$ cat config.mk
export PLATFORM = ihp-sg13g2
export DESIGN_NAME = ara_fpga_rst_seq
export DESIGN_NICKNAME = d
export VERILOG_FILES = /design/src/rtl/ara_fpga_rst_pkg.sv /design/src/rtl/ara_fpga_rst_sync.sv /design/src/rtl/ara_fpga_rst_seq.sv
export SDC_FILE = /design/constraint.sdc
export NUM_CORES = 1
export LEC_CHECK = 0
export BUFFER_PORTS_ARGS = -buffer_cell sg13g2_buf_2
export CAP_MARGIN = 10
export CORE_AREA = 22 22 85 88
export DETAILED_ROUTE_END_ITERATION = 8
export DIE_AREA = 0 0 107 110
export PLACE_DENSITY = 0.74
export SLEW_MARGIN = 10
export SYNTH_ARGS = -nofsm -noshare
export SYNTH_HDL_FRONTEND = slang
export SYNTH_SLANG_ARGS = --single-unit
export TNS_END_PERCENT = 5
$ cat constraint.sdc
create_clock -name core_clk -period 1.64 [get_ports core_clk]
set_clock_uncertainty 0.15 [all_clocks]
set_input_delay 0.492 -clock core_clk [delete_from_list [all_inputs] [get_ports core_clk]]
set_output_delay 0.492 -clock core_clk [all_outputs]
set_load 0.005 [all_outputs]
$ cat src/rtl/ara_fpga_rst_pkg.sv
// Shared types, default parameters and counter sizing for the FPGA reset sequencer.
package ara_fpga_rst_pkg;

  typedef enum logic [2:0] {
    RST_WAIT_LOCK = 3'd0,
    RST_LOCK_FILT = 3'd1,
    RST_DM_REL    = 3'd2,
    RST_RUN       = 3'd3,
    RST_NDM_RST   = 3'd4
  } rst_seq_state_e;

  localparam int DefSyncStages       = 2;
  localparam int DefLockFilterCycles = 256;
  localparam int DefSocDelayCycles   = 16;
  localparam int DefNdmMinCycles     = 4;

  // One extra bit over the largest count keeps the terminal compares free of wrap concerns.
  function automatic int rst_cnt_width(input int a, input int b, input int c);
    int m;
    m = a;
    if (b > m) m = b;
    if (c > m) m = c;
    return $clog2(m) + 1;
  endfunction

endpackage

$ cat src/rtl/ara_fpga_rst_sync.sv
// N-stage synchroniser for a single asynchronous level into core_clk, cleared by sys_rst_n.
module ara_fpga_rst_sync #(
  parameter int Stages = 2
) (
  input  logic core_clk,
  input  logic sys_rst_n,
  input  logic d_i,
  output logic q_o
);

  (* ASYNC_REG = "TRUE" *) logic [Stages-1:0] sync_q;

  always_ff @(posedge core_clk or negedge sys_rst_n) begin
    if (!sys_rst_n) begin
      sync_q <= '0;
    end else begin
      sync_q <= {sync_q[Stages-2:0], d_i};
    end
  end

  assign q_o = sync_q[Stages-1];

endmodule

$ cat src/rtl/ara_fpga_rst_seq.sv
// Reset sequencer: qualifies PLL lock, releases debug-module then SoC reset, handles ndmreset.
// Optional lock monitoring after release is enabled by defining ARA_RST_SEQ_LOCK_MONITOR_EN.
module ara_fpga_rst_seq
  import ara_fpga_rst_pkg::*;
#(
  parameter int SyncStages       = DefSyncStages,
  parameter int LockFilterCycles = DefLockFilterCycles,
  parameter int SocDelayCycles   = DefSocDelayCycles,
  parameter int NdmMinCycles     = DefNdmMinCycles
) (
  input  logic       core_clk,
  input  logic       sys_rst_n,
  input  logic       pll_locked_i,
  input  logic       ndmreset_i,
  output logic       rst_dm_no,
  output logic       rst_soc_no,
  output logic       rst_done_o,
  output logic [2:0] state_o,
  output logic       lock_lost_o
);

  // state     | meaning
  // WAIT_LOCK | both resets held, waiting for synchronised lock
  // LOCK_FILT | lock must stay high LockFilterCycles cycles
  // DM_REL    | debug module released, SoC release delay running
  // RUN       | everything released
  // NDM_RST   | SoC reset re-asserted by debug ndmreset
  localparam logic [2:0] StWaitLock = RST_WAIT_LOCK;
  localparam logic [2:0] StLockFilt = RST_LOCK_FILT;
  localparam logic [2:0] StDmRel    = RST_DM_REL;
  localparam logic [2:0] StRun      = RST_RUN;
  localparam logic [2:0] StNdmRst   = RST_NDM_RST;

  localparam int CntW = rst_cnt_width(LockFilterCycles, SocDelayCycles, NdmMinCycles);
  localparam logic [CntW-1:0] CntOne  = CntW'(1);
  localparam logic [CntW-1:0] LfLast  = CntW'(LockFilterCycles - 1);
  localparam logic [CntW-1:0] SdLast  = CntW'(SocDelayCycles - 1);
  localparam logic [CntW-1:0] NdmLast = CntW'(NdmMinCycles - 1);

`ifdef ARA_RST_SEQ_LOCK_MONITOR_EN
  localparam bit LockMonEn = 1'b1;
`else
  localparam bit LockMonEn = 1'b0;
`endif

  logic            lock_s;
  logic [2:0]      state_q, state_d;
  logic [CntW-1:0] cnt_q, cnt_d;
  logic            lock_lost_q, lock_lost_d;
  logic            rst_dm_q, rst_soc_q, done_q;

  ara_fpga_rst_sync #(
    .Stages (SyncStages)
  ) u_lock_sync (
    .core_clk  (core_clk),
    .sys_rst_n (sys_rst_n),
    .d_i       (pll_locked_i),
    .q_o       (lock_s)
  );

  always_comb begin
    state_d     = state_q;
    cnt_d       = cnt_q;
    lock_lost_d = lock_lost_q;
    case (state_q)
      StWaitLock: begin
        if (lock_s) state_d = StLockFilt;
      end
      StLockFilt: begin
        if (!lock_s)               state_d = StWaitLock;
        else if (cnt_q == LfLast)  state_d = StDmRel;
        else                       cnt_d   = cnt_q + CntOne;
      end
      StDmRel: begin
        if (!lock_s) begin
          state_d     = StWaitLock;
          lock_lost_d = 1'b1;
        end else if (ndmreset_i) begin
          cnt_d = '0;
        end else if (cnt_q == SdLast) begin
          state_d = StRun;
        end else begin
          cnt_d = cnt_q + CntOne;
        end
      end
      StRun: begin
        if (LockMonEn && !lock_s) begin
          state_d     = StWaitLock;
          lock_lost_d = 1'b1;
        end else if (ndmreset_i) begin
          state_d = StNdmRst;
        end
      end
      StNdmRst: begin
        // Counter parks at its terminal value so a long request just holds the pulse.
        if (LockMonEn && !lock_s) begin
          state_d     = StWaitLock;
          lock_lost_d = 1'b1;
        end else if (!ndmreset_i && cnt_q == NdmLast) begin
          state_d = StRun;
        end else if (cnt_q != NdmLast) begin
          cnt_d = cnt_q + CntOne;
        end
      end
      default: state_d = StWaitLock;
    endcase
    if (state_d != state_q) cnt_d = '0;
  end

  // Outputs decode state_d so each reset changes on the same edge as the state.
  always_ff @(posedge core_clk or negedge sys_rst_n) begin
    if (!sys_rst_n) begin
      state_q     <= StWaitLock;
      cnt_q       <= '0;
      lock_lost_q <= 1'b0;
      rst_dm_q    <= 1'b0;
      rst_soc_q   <= 1'b0;
      done_q      <= 1'b0;
    end else begin
      state_q     <= state_d;
      cnt_q       <= cnt_d;
      lock_lost_q <= lock_lost_d;
      rst_dm_q    <= (state_d == StDmRel) || (state_d == StRun) || (state_d == StNdmRst);
      rst_soc_q   <= (state_d == StRun);
      done_q      <= (state_d == StRun);
    end
  end

  assign rst_dm_no   = rst_dm_q;
  assign rst_soc_no  = rst_soc_q;
  assign rst_done_o  = done_q;
  assign state_o     = state_q;
  assign lock_lost_o = lock_lost_q;

endmodule

$ cat ihp-sg13g2_excerpts/config.mk
# Some lines of ihp-sg13g2/config.mk
# A value set with ?= is a default, which the design's own settings replace.
export DONT_USE_CELLS += \
sg13g2_lgcp_1 \
sg13g2_sighold \
sg13g2_slgcp_1 \
sg13g2_dfrbp_2
export CORE_MARGIN ?= 17.5
export PLACE_DENSITY ?= 0.65
export MIN_ROUTING_LAYER    ?= Metal2
export MAX_ROUTING_LAYER    ?= Metal5
$ cat ihp-sg13g2_excerpts/tech.lef
# Some lines of ihp-sg13g2/lef/sg13g2_tech.lef
LAYER Metal1
  TYPE ROUTING ;
  DIRECTION HORIZONTAL ;
  PITCH 0.42 ;
  WIDTH 0.16 ;
END Metal1
LAYER Metal2
  TYPE ROUTING ;
  DIRECTION VERTICAL ;
  PITCH 0.48 ;
  WIDTH 0.20 ;
END Metal2
LAYER Metal3
  TYPE ROUTING ;
  DIRECTION HORIZONTAL ;
  PITCH 0.42 ;
  WIDTH 0.20 ;
END Metal3
LAYER Metal4
  TYPE ROUTING ;
  DIRECTION VERTICAL ;
  PITCH 0.48 ;
  WIDTH 0.20 ;
END Metal4
LAYER Metal5
  TYPE ROUTING ;
  DIRECTION HORIZONTAL ;
  PITCH 0.42 ;
  WIDTH 0.20 ;
END Metal5
# Some lines of ihp-sg13g2/lef/sg13g2_stdcell.lef
SITE CoreSite
  CLASS CORE ;
  SIZE 0.48 BY 3.78 ;
END CoreSite
$ cat ihp-sg13g2_excerpts/setRC.tcl
# Some lines of ihp-sg13g2/setRC.tcl
# Resistance in kohm and capacitance in pF, per um of wire. Final timing uses extracted values instead.
set_layer_rc -layer Metal2 -resistance 2.53519E-03 -capacitance 1.69121E-04
set_layer_rc -layer Metal3 -resistance 1.54329E-03 -capacitance 1.82832E-04
set_layer_rc -layer Metal4 -resistance 6.31424E-04 -capacitance 1.66454E-04
set_layer_rc -layer Metal5 -resistance 6.84051E-04 -capacitance 8.57431E-05
set_wire_rc -signal -resistance 2.07259E-03 -capacitance 1.73072E-04
set_wire_rc -clock -resistance 2.48603E-03 -capacitance 1.44812E-04
$ cat ihp-sg13g2_excerpts/cells.lib
/* Excerpt of the cell library that the flow read, with its values unchanged. Cells: for some kinds
   of gate, the type with the most instances after synthesis (run 1). Some cells of the worst setup
   path after synthesis (run 1) are included. Some of that path's arcs have their delay table, in
   full. Everything else is left out. */
/* ihp-sg13g2/lib/sg13g2_stdcell_typ_1p20V_25C.lib */
library (sg13g2_stdcell_typ_1p20V_25C) {
  delay_model : table_lookup;
  capacitive_load_unit (1,pf);
  leakage_power_unit : "1pW";
  time_unit : "1ns";
  voltage_unit : "1V";
  nom_temperature : 25;
  nom_voltage : 1.2;
  operating_conditions (sg13g2_stdcell_typ_1p20V_25C) {
    process : 1;
    temperature : 25;
    voltage : 1.2;
  }
  lu_table_template (TIMING_DELAY_7x7ds1) {
    variable_1 : input_net_transition;
    variable_2 : total_output_net_capacitance;
  }
  cell (sg13g2_a21oi_1) {
    area : 9.072;
    pin (Y) {
      direction : "output";
      function : "!((A1*A2)+B1)";
      max_capacitance : 0.3;
      timing () {
        related_pin : "A2";
        timing_sense : negative_unate;
        timing_type : combinational;
        cell_fall (TIMING_DELAY_7x7ds1) {
          index_1 ("0.0186, 0.0966, 0.174, 0.3294, 0.6408, 1.263, 2.5074");
          index_2 ("0.001, 0.0234, 0.039, 0.0648, 0.108, 0.18, 0.3");
          values ( \
            "0.0437264, 0.138243, 0.202253, 0.307777, 0.484323, 0.777835, 1.26719", \
            "0.0725252, 0.175583, 0.240124, 0.345771, 0.522307, 0.816419, 1.30523", \
            "0.0914559, 0.207923, 0.275062, 0.381905, 0.558629, 0.85247, 1.34211", \
            "0.117786, 0.261257, 0.336195, 0.449849, 0.629933, 0.924408, 1.41415", \
            "0.153592, 0.344823, 0.436272, 0.566693, 0.762833, 1.06775, 1.55973", \
            "0.200996, 0.46861, 0.587389, 0.752247, 0.983912, 1.32493, 1.84301", \
            "0.265774, 0.637842, 0.805929, 1.027, 1.32473, 1.73945, 2.33171" \
          );
        }
      }
    }
    pin (A1) {
      direction : "input";
      capacitance : 0.00301392;
    }
    pin (A2) {
      direction : "input";
      capacitance : 0.00304949;
    }
    pin (B1) {
      direction : "input";
      capacitance : 0.00287829;
    }
  }
  cell (sg13g2_a221oi_1) {
    area : 14.5152;
    cell_leakage_power : 157.856;
    pin (Y) {
      direction : "output";
      function : "!((A1*A2)+(B1*B2)+C1)";
      max_capacitance : 0.3;
    }
    pin (A1) {
      direction : "input";
      capacitance : 0.00296655;
    }
    pin (A2) {
      direction : "input";
      capacitance : 0.00300247;
    }
    pin (B1) {
      direction : "input";
      capacitance : 0.00292453;
    }
    pin (B2) {
      direction : "input";
      capacitance : 0.00302059;
    }
    pin (C1) {
      direction : "input";
      capacitance : 0.0028559;
    }
  }
  cell (sg13g2_buf_2) {
    area : 9.072;
    pin (X) {
      direction : "output";
      function : "A";
      max_capacitance : 0.6;
      timing () {
        related_pin : "A";
        timing_sense : positive_unate;
        timing_type : combinational;
        cell_rise (TIMING_DELAY_7x7ds1) {
          index_1 ("0.0186, 0.0966, 0.174, 0.3294, 0.6408, 1.263, 2.5074");
          index_2 ("0.001, 0.0468, 0.078, 0.1296, 0.216, 0.36, 0.6");
          values ( \
            "0.0560683, 0.126202, 0.169967, 0.241918, 0.362315, 0.562233, 0.895548", \
            "0.0935084, 0.164723, 0.20844, 0.280341, 0.400506, 0.601202, 0.934418", \
            "0.117733, 0.190429, 0.234213, 0.306203, 0.42641, 0.626761, 0.960431", \
            "0.152792, 0.229717, 0.272788, 0.344359, 0.46425, 0.664215, 0.997503", \
            "0.200937, 0.287749, 0.330368, 0.401223, 0.520785, 0.719891, 1.05289", \
            "0.26609, 0.368462, 0.411913, 0.48229, 0.601108, 0.800279, 1.13212", \
            "0.354724, 0.48041, 0.528316, 0.600564, 0.719995, 0.917843, 1.24889" \
          );
        }
      }
    }
    pin (A) {
      direction : "input";
      capacitance : 0.00261926;
    }
  }
  cell (sg13g2_dfrbpq_1) {
    area : 48.9888;
    cell_leakage_power : 510.516;
    pin (Q) {
      direction : "output";
      function : "IQ";
      max_capacitance : 0.3;
    }
    pin (CLK) {
      direction : "input";
      capacitance : 0.00276968;
    }
    pin (D) {
      direction : "input";
      capacitance : 0.00141962;
    }
    pin (RESET_B) {
      direction : "input";
      capacitance : 0.00508666;
    }
    ff (IQ,IQN) {
      clear : "RESET_B'";
      clocked_on : "CLK";
      next_state : "D";
    }
  }
  cell (sg13g2_nor2_1) {
    area : 7.2576;
    cell_leakage_power : 82.9235;
    pin (Y) {
      direction : "output";
      function : "!(A+B)";
      max_capacitance : 0.3;
    }
    pin (A) {
      direction : "input";
      capacitance : 0.00304068;
    }
    pin (B) {
      direction : "input";
      capacitance : 0.00291906;
    }
  }
  cell (sg13g2_o21ai_1) {
    area : 9.072;
    cell_leakage_power : 126.64;
    pin (Y) {
      direction : "output";
      function : "!((A1+A2)*B1)";
      max_capacitance : 0.3;
    }
    pin (A1) {
      direction : "input";
      capacitance : 0.00337155;
    }
    pin (A2) {
      direction : "input";
      capacitance : 0.0033406;
    }
    pin (B1) {
      direction : "input";
      capacitance : 0.00320963;
    }
  }
  cell (sg13g2_or4_2) {
    area : 16.3296;
    cell_leakage_power : 170.085;
    pin (X) {
      direction : "output";
      function : "(A+B+C+D)";
      max_capacitance : 0.6;
    }
    pin (A) {
      direction : "input";
      capacitance : 0.00256792;
    }
    pin (B) {
      direction : "input";
      capacitance : 0.00249513;
    }
    pin (C) {
      direction : "input";
      capacitance : 0.0024635;
    }
    pin (D) {
      direction : "input";
      capacitance : 0.00237806;
    }
  }
}
Use of the excerpt's cells after synthesis (run 1)
Cells by type: dfrbpq_1 (count 17, area 832.8 um2); o21ai_1 (count 15, area 136.1 um2); nor2_1 (count 13, area 94.3 um2); a221oi_1 (count 11, area 159.7 um2); a21oi_1 (count 9, area 81.6 um2); or4_2 (count 7, area 114.3 um2); buf_2 (count 3, area 27.2 um2); other types (25) (count 52, area 544.3 um2); all cells (count 127, area 1990.4 um2).

Slew, load and delay along the worst setup path after synthesis (run 1)
OpenSTA, ideal clock, no wires.

Path type: in2reg. Input arrival: 0.4920 ns.

Arcs: nand2b_1 (timing arc A_N to Y, edge in and out fall to fall, slew at the input 0.0000 ns, load capacitance 0.0027 pF, cell delay 0.0624 ns, output arrival 0.5544 ns); nor4_1 (timing arc D to Y, edge in and out fall to rise, slew at the input 0.0407 ns, load capacitance 0.0062 pF, cell delay 0.1406 ns, output arrival 0.6950 ns); a21oi_1 (timing arc A2 to Y, edge in and out rise to fall, slew at the input 0.1692 ns, load capacitance 0.0123 pF, cell delay 0.1486 ns, output arrival 0.8436 ns); a221oi_1 (timing arc B1 to Y, edge in and out fall to rise, slew at the input 0.1046 ns, load capacitance 0.0027 pF, cell delay 0.1393 ns, output arrival 0.9829 ns); buf_2 (timing arc A to X, edge in and out rise to rise, slew at the input 0.1049 ns, load capacitance 0.0264 pF, cell delay 0.1357 ns, output arrival 1.1186 ns); a221oi_1 (timing arc C1 to Y, edge in and out rise to fall, slew at the input 0.0665 ns, load capacitance 0.0014 pF, cell delay 0.0418 ns, output arrival 1.1604 ns).

Arrival: 1.1604 ns. Required time: 1.3440 ns. Setup slack: 0.1836 ns.

==> results of run 1 <==
-- cell type report --
| class | count | share of cell area, % |
|---|---|---|
| clock buffers | 5 | 2.06 |
| clock inverters | 3 | 0.742 |
| inverters | 4 | 0.989 |
| multi-input cells | 98 | 47.3 |
| flip-flops and latches | 17 | 37.8 |
| repair buffers | 28 | 11.0 |
-- metrics by stage --
stage	instance area [um2]	util (%)	hold WS [ps]	setup WS (ps)
2_1_floorplan	1990	-	33.6	184
3_3_place_gp	2140	52.9	34.9	46.6
3_5_place_dp	2140	52.9	34.8	13.9
4_1_cts	2200	54.4	52.3	47.9
5_1_grt	2200	54.5	55.3	18.5
6_report	2200	54.5	53.6	90.1
-- critical path: stages (launching register included) --
cell and delay [ps]:
dfrbpq_1 230, or4_1 240, or4_1 260, a21oi_2 160, buf_2 150, o21ai_1 80, a221oi_1 140
-- cells by family (layout without fill, tap and decap cells) --
kind of cell           Yosys count  in the layout
DFF                             17             17
buffers and inverters           12             40
AOI/OAI and AO/OA               39             39
muxes                            1              1
and+or+nand+nor                 58             58
-- flip-flops by register name, summed over array words and instances, names as in the netlist --
register and count:
lock_lost_o 1, state_o 3, rst_done_o 1, cnt_q 9
rst_dm_no 1, u_lock_sync.sync_q 2
-- path summary, 6_finish.rpt --
check / startpoint / endpoint / slack, ps / cells after the start
max: cnt_q[6] / cnt_q[7] / 90 / 6
min in group asynchronous: sys_rst_n / cnt_q[4] / 340 / 1
min reg2reg: u_lock_sync.sync_q[0] / u_lock_sync.sync_q[1] / 50 / 0
min: u_lock_sync.sync_q[0] / u_lock_sync.sync_q[1] / 50 / 0
max in group asynchronous: sys_rst_n / lock_lost_o / 710 / 2
max reg2reg: cnt_q[6] / cnt_q[7] / 90 / 6
-- cells in the final DEF, fill, tap and decap left out --
master / instances
or3_2: 1
nand2b_1: 5
a221oi_1: 11
nor3_1: 2
or2_1: 2
buf_8: 1
nand4_1: 2
buf_1: 14
or4_1: 2
and4_1: 2
o21ai_1: 15
a21oi_1: 9
nor2_1: 13
or2_2: 1
a21o_1: 2
dfrbpq_1: 17
and4_2: 1
buf_2: 18
nand3b_1: 1
nand2_1: 7
nor2_2: 1
a21oi_2: 1
and3_1: 1
and2_1: 3
nor2b_1: 3
nor4_1: 3
or4_2: 7
mux2_1: 1
a22oi_1: 1
nand3_1: 1
inv_1: 7
-- per-layer routing --
layer	vias to the layer above	GRT usage (%)	wire length, um
Metal4	0	0	123
Metal2	458	11.2	1770
Metal5	-	0	0
Metal3	30	6.85	1520
Metal1	546	-	-
-- power by group through the flow --
stage / sequential, uW / combinational, uW / clock [uW]
2_1_floorplan: 585 / 65.9 / 0
3_3_place_gp: 589 / 83.4 / 0
3_5_place_dp: 590 / 84.3 / 0
4_1_cts: 581 / 84.7 / 163
5_1_grt: 582 / 95.1 / 174
6_report: 581 / 86.7 / 156
==> flow_summary.toml, run 1 <==
[cts]
clockBufferDepth = 2
tritoncts = "built"
clk_latency_ps = 190
clockRootBuffer = "buf_2"
cts_buffers = 5
postCtsSetupBuffers = 0
cts_resized = 0
clk_pin_slew_worst_paths_ps = 50
clock_sinks = 17
hold_buffers = 0
h-tree-depth = 2

[synth]
synth_cell_types = 32
synth_xor_xnor_area_share_pct = 0
synth_comb_area_leader = "simple AND/OR/NAND/NOR gates"
synth_compound_area_share_pct = 21.5
syn-cell-area_mm2 = 0.00199
synth_ff_type = "dfrbpq_1"
muxShareOfSynthArea_pct = 0.912
synth.avg_cell_area_um2 = 15.7
synth-seq-area-share_pct = 41.8
ys_ff_latch = 17
synth_top_area_share_pct = 41.8
synth_most_common_cell = "dfrbpq_1"
synth_nets = 131
yosys_warnings = 1
synthTopCellsByArea = "dfrbpq_1, a221oi_1, o21ai_1"
synthCells = 127
yosysTopAreaCell = "dfrbpq_1"
synthSimpleGateAreaFrac_pct = 29.9
synthTopCellsByCount = "dfrbpq_1, o21ai_1, nor2_1"

[route]
vias = 1034
ant_nets = 0
drt-pass1-iter-count = 5
drt_wl_total_mm = 3.41
drt-initial-drc-count = 124
post_drt_wl_per_cell_um = 22.0
post-route-drc-count = 0
via_per_inst = 6.67

[global_route]
grt_pass1_wl_mm = 5.80
grt_max_degree = 9
grt_util_all_layers_pct = 4.39
grt_overflow = 0
antenna_found_initial = 0
first_global_vias = 1028

[placement]
dpl.hpwl_mm = 2.67
gp_congestion = 0.453
placed_cells = 147
numPortBuffers = 10

[sta]
tightest_slew_ps = 213
rsz0062_at_grt = "no"
finalSetupTns_ps = 0
post-route-period-util_pct = 94.5
timing.fmax_mhz = 645
hold_viol = 0
drv_fanout = 0
relSlewSlack_pct = 91.5
finalCriticalPeriod_ps = 1550
finalMaxSlewViolations = 0
finalSetupViolCount = 0

[power]
seq_power_share_pct = 70.6
intPower_uw = 671
p_switching_uw = 152
combinationalPowerShare_pct = 10.5
power_frac_clock_pct = 18.9
vdd_drop_max_uv = 2360
leakage_uw = 0.123
powerDensity_mw_per_mm2 = 374
p_total_uw = 823
swShare_pct = 18.5

[floorplan]
die_y_um = 110
rows = 17
initial_core_util_pct = 49.3
taps = 0
die_area_mm2 = 0.0118
die_w_um = 107
pin_count = 11
coreArea_mm2 = 0.00404

[final_layout]
finalNetCount = 158
ff_latch_area_um2 = 833
multiInputGateArea_mm2 = 0.00104
diodes = 0
instances_no_fill = 155
num-fill-cells = 232
drive_gt1_share_pct = 20.0
synthToLayoutAreaGrowth_pct = 10.6

[worst_setup_path]
critPathCaptureType = "register"
arrival_ps = 1440
critPathLaunchType = "register"
path_class = "register to register"
cp.required_ps = 1530
crit_fanout = 8

[hold_path]
hold_path_class = "register to register"

[status]
status = "complete, no violations"

[job]
maxCapViolCount = 0
Power figures use the tool's default switching activity.
==> run 2: changes to the inputs <==
--- a/config.mk
+++ b/config.mk
@@ -7,10 +7,10 @@
 export LEC_CHECK = 0
 export BUFFER_PORTS_ARGS = -buffer_cell sg13g2_buf_2
 export CAP_MARGIN = 10
-export CORE_AREA = 22 22 85 88
+export CORE_MARGIN = 22
+export CORE_UTILIZATION = 40
 export DETAILED_ROUTE_END_ITERATION = 8
-export DIE_AREA = 0 0 107 110
-export PLACE_DENSITY = 0.74
+export PLACE_DENSITY = 0.61
 export SLEW_MARGIN = 10
 export SYNTH_ARGS = -nofsm -noshare
 export SYNTH_HDL_FRONTEND = slang
==> run 2 against run 1 <==
Against the previous run:
- sequential share of layout area fell by 2.3 points
- clock-buffer cell count did not move
- global-route usage rose by 0.12 points
- sequential power barely moved
- first-iteration DRC count fell by 28%
- sequential cell count did not move
- maximum frequency rose by 2.8%
- final area rose by 6.3%
- critical path depth rose by 2
- non-clock buffer count rose by 13
- wire length rose by 14%
==> flow_summary.toml, run 2 (synthesis results as in run 1) <==
[status]
status = "complete, no violations"

[cts]
clockRootBuffer = "buf_4"
tritoncts = "built"
clk_pin_slew_worst_paths_ps = 40
clk_latency_ps = 190
cts_buffers = 5
hold_buffers = 0
h-tree-depth = 2
clock_sinks = 17
clockBufferDepth = 2

[worst_setup_path]
rr_worst_depth = 8
r2r_end = "cnt_q[8]"
path_class = "register to register"
crit_chain = "nand3b_1, buf_1, nor4_2, a21oi_1, a221oi_1, buf_1, buf_1, a221oi_1"
cp.required_ps = 1540
critPathCaptureType = "register"
crit_end = "cnt_q[8]"
path_buf_inv = 3
arrival_ps = 1410
r2r_slack_ps = 130
critPathLaunchType = "register"
startpoint = "cnt_q[0]"
worst-path-stages = 8
slowest_delay_ps = 250
crit_slowest_cell = "dfrbpq_1"
cp_common_cell = "buf_1"
reg2reg_from = "cnt_q[0]"
critPathTopFamily = "compound AO/OA/AOI/OAI gates"
crit_fanout = 7

[placement]
placedInstanceArea_mm2 = 0.00220
placed_cells = 154
gp_congestion = 0.461
dpl.hpwl_mm = 2.87
numPortBuffers = 10

[sta]
holdWs_ps = 46.3
finalSetupViolCount = 0
tightest_slew_ps = 216
finalCriticalPeriod_ps = 1510
rsz0062_at_grt = "no"
finalMaxSlewViolations = 0
timing.fmax_mhz = 663
hold_viol = 0
relSlewSlack_pct = 91.4
drv_fanout = 0
finalSetupTns_ps = 0
post-route-period-util_pct = 91.9

[global_route]
grt_max_degree = 9
antenna_found_initial = 0
grt_util_all_layers_pct = 4.51
grt_overflow = 0
first_global_vias = 1082
grt_pass1_wl_mm = 6.47

[route]
vias = 1139
via_per_inst = 6.78
post_drt_wl_per_cell_um = 23.1
post-route-drc-count = 0
ant_nets = 0
drt_wl_total_mm = 3.88
drt-pass1-iter-count = 4
drt-initial-drc-count = 89

[floorplan]
coreArea_mm2 = 0.00477
die_y_um = 115
pin_count = 11
taps = 0
initial_core_util_pct = 41.7
die_w_um = 115
rows = 18
die_area_mm2 = 0.0131

[final_layout]
post-route-util_pct = 49.1
layout_common_cells = "buf_1, dfrbpq_1, o21ai_1"
synthToLayoutAreaGrowth_pct = 17.6
final_cell_area_mm2 = 0.00234
drive_gt1_share_pct = 19.6
regMostFlops = "cnt_q"
finalNetCount = 171
largest_reg_flops = 9
instances_no_fill = 168
num-fill-cells = 296
final_common_cell = "buf_1"
diodes = 0

[power]
vdd_drop_max_uv = 2130
leakage_uw = 0.159
powerDensity_mw_per_mm2 = 383

[hold_path]
min_from = "u_lock_sync.sync_q[0]"
hold_path_class = "register to register"

[job]
maxCapViolCount = 0
==> run 2: where the power goes <==
part           switching, uW  internal (uW)  total [uW]
logic                   60.7           40.3         101
registers               8.20            573         581
clock network           98.0            117         215
total                    167            730         897
==> run 2: how the worst min path moves through the flow <==
stage	end	slack (ps)	cells after the start
after floorplan	u_lock_sync.sync_q[1]	30	0
after global placement	u_lock_sync.sync_q[1]	40	0
after detailed placement	u_lock_sync.sync_q[1]	40	0
after CTS	u_lock_sync.sync_q[1]	50	0
after global routing	u_lock_sync.sync_q[1]	50	0
final	u_lock_sync.sync_q[1]	50	0
==> run 2: final cells by class <==
class | count | area, um2 | share of cell area [%]
flip-flops and latches | 17 | 833 | 35.6
clock inverters | 3 | 16.3 | 0.698
multi-input cells | 98 | 1050 | 45.0
clock buffers | 5 | 72.6 | 3.10
inverters | 4 | 21.8 | 0.930
repair buffers | 41 | 345 | 14.7
==> run 2: routing by layer <==
metal	global-route usage (%)	routed length [um]	vias to the layer above
Metal4	0.228	199	0
Metal1	-	-	574
Metal2	11.4	1930	530
Metal3	7.04	1750	35
Metal5	0	0	-
==> run 2: repair_timing <==
item                                    4_1_cts  5_1_grt
gates resized for setup                       0        1
endpoints found under the setup margin        0        9
setup buffers                                 0        6
==> run 2: through the flow <==
stage | worst slack, ps | total power [uW]
5_1_grt | 3.02 | 927
2_1_floorplan | 184 | 651
4_1_cts | 66.7 | 900
3_5_place_dp | -10.3 | 683
6_report | 132 | 897
3_3_place_gp | 12.7 | 683
==> run 3: changes to the inputs <==
==> constraint.sdc (replaced) <==
create_clock -name core_clk -period 1.5 [get_ports core_clk]
set_clock_uncertainty 0.15 [all_clocks]
set_input_delay 0.45 -clock core_clk [delete_from_list [all_inputs] [get_ports core_clk]]
set_output_delay 0.45 -clock core_clk [all_outputs]
set_load 0.005 [all_outputs]
==> run 3 against run 2 <==
Against the previous run:
- utilization is 1.5 points higher
- largest power group unchanged
- largest cell class unchanged
- sequential share of layout area shrank 0.92 points
- die area is the same
- hold slack about the same
- wire length rose by 4.6%
==> flow_summary.toml, run 3 (synthesis results as in run 1) <==
[route]
metal4WireLength_um = 238
via_per_inst = 6.62
vias = 1132
ant_nets = 0
wl_metal3_mm = 1.65
drt_wl_total_mm = 4.06
wl_metal2_mm = 2.17
drt-pass1-iter-count = 4
drt-initial-drc-count = 183
post_drt_wl_per_cell_um = 23.8
post-route-drc-count = 0

[sta]
hold_viol = 0
tightest_slew_ps = 207
finalSetupViolCount = 0
holdWs_ps = 46.6
relSlewSlack_pct = 91.8
finalCriticalPeriod_ps = 1430
timing.fmax_mhz = 697
drv_fanout = 0
post-route-period-util_pct = 95.6
rsz0062_at_grt = "yes"
finalMaxSlewViolations = 0

[worst_setup_path]
startpoint = "cnt_q[2]"
path_class = "register to register"
critPathLaunchType = "register"
slowest_delay_ps = 230
crit_slowest_cell = "dfrbpq_1"
critPathCaptureType = "register"
cp.required_ps = 1390
r2r_slack_ps = 70
arrival_ps = 1330
cp_common_cell = "o21ai_1"
critPathTopFamily = "compound AO/OA/AOI/OAI gates"
crit_fanout = 8
reg2reg_from = "cnt_q[2]"
path_buf_inv = 1
crit_chain = "and4_1, nand4_1, o21ai_1, o21ai_1, buf_8, a221oi_1"

[cts]
hold_buffers = 0
clk_pin_slew_worst_paths_ps = 40
clockBufferDepth = 2
tritoncts = "built"
clock_sinks = 17
clockRootBuffer = "buf_4"
clk_latency_ps = 180
cts_buffers = 5
h-tree-depth = 2

[floorplan]
pin_count = 11
taps = 0
initial_core_util_pct = 41.7
rows = 18
die_y_um = 115
die_w_um = 115
die_area_mm2 = 0.0131
coreArea_mm2 = 0.00477

[final_layout]
layout_common_cells = "buf_1, buf_2, o21ai_1, dfrbpq_1, nor2_1"
num-fill-cells = 289
regMostFlops = "cnt_q"
synthToLayoutAreaGrowth_pct = 21.2
drive_gt1_share_pct = 26.9
final_common_cell = "buf_1"
largest_reg_flops = 9
multiInputGateArea_mm2 = 0.00107
instances_no_fill = 171
diodes = 0
ff_latch_area_um2 = 836
finalNetCount = 174

[global_route]
grt_overflow = 0
first_global_vias = 1126
antenna_found_initial = 0
grt_util_all_layers_pct = 4.64
grt_max_degree = 9
grt_pass1_wl_mm = 6.67

[hold_path]
min_from = "u_lock_sync.sync_q[0]"
hold_path_class = "register to register"

[power]
leakage_uw = 0.157
vdd_drop_max_uv = 3070
powerDensity_mw_per_mm2 = 412

[placement]
placed_cells = 157
gp_congestion = 0.463
dpl.hpwl_mm = 3.04
numPortBuffers = 10

[job]
maxCapViolCount = 0

[status]
status = "complete, no violations"
==> run 3: cell count changes in the layout (fill, tap and decap cells not counted), moves of 2 or more <==
cell / delta
buf_2: +7
dfrbpq_1: -2
dfrbpq_2: +2
buf_1: -5
==> run 3: what timing repair did <==
item                       4_1_cts  5_1_grt
setup buffers                    0        6
setup endpoints to repair        0        8
resized for setup                0        8
==> run 3: power breakdown <==
part | switching, uW | internal, uW
sequential | 9.38 | 628
combinational | 67.1 | 51.0
clock | 110 | 128
==> run 3: final cells by class <==
type | instances | area share, %
inverter | 4 | 0.902
multi-input combinational | 98 | 44.4
clock inverter | 3 | 0.677
clock buffer | 5 | 3.01
timing repair buffer | 44 | 16.4
sequential | 17 | 34.7
==> run 3: routing by layer <==
metal,vias up,global-route usage [%],part of all wire (%)
Metal1,581,-,-
Metal2,508,12.2,54
Metal3,43,6.79,41
Metal4,0,0.342,5.9
Metal5,-,0,0
==> run 3: path summary, 6_finish.rpt <==
path | cells after the start | to
max in group asynchronous | 2 | state_o[2]
min in group asynchronous | 1 | cnt_q[2]
min reg2reg | 0 | u_lock_sync.sync_q[1]
max reg2reg | 6 | cnt_q[7]
max | 6 | cnt_q[7]
min | 0 | u_lock_sync.sync_q[1]
==> run 3: per-stage QoR <==
step	cell area [um2]	util, %	power, uW	setup slack [ps]	setup TNS, ps
CTS	2330	48.9	992	12.0	0
floorplan	1990	-	712	85.6	0
detailed placement	2240	47.1	753	-106	-799
global route	2410	50.6	1030	-43.0	-276
finish	2410	50.6	993	65.8	0
global placement	2240	47.1	751	-79.9	-650
==> run 3: worst register-to-register path, stage delays in order, from the launching register on <==
cell,delay (ps)
dfrbpq_1,230
and4_1,210
nand4_1,140
o21ai_1,160
o21ai_1,140
buf_8,110
a221oi_1,140
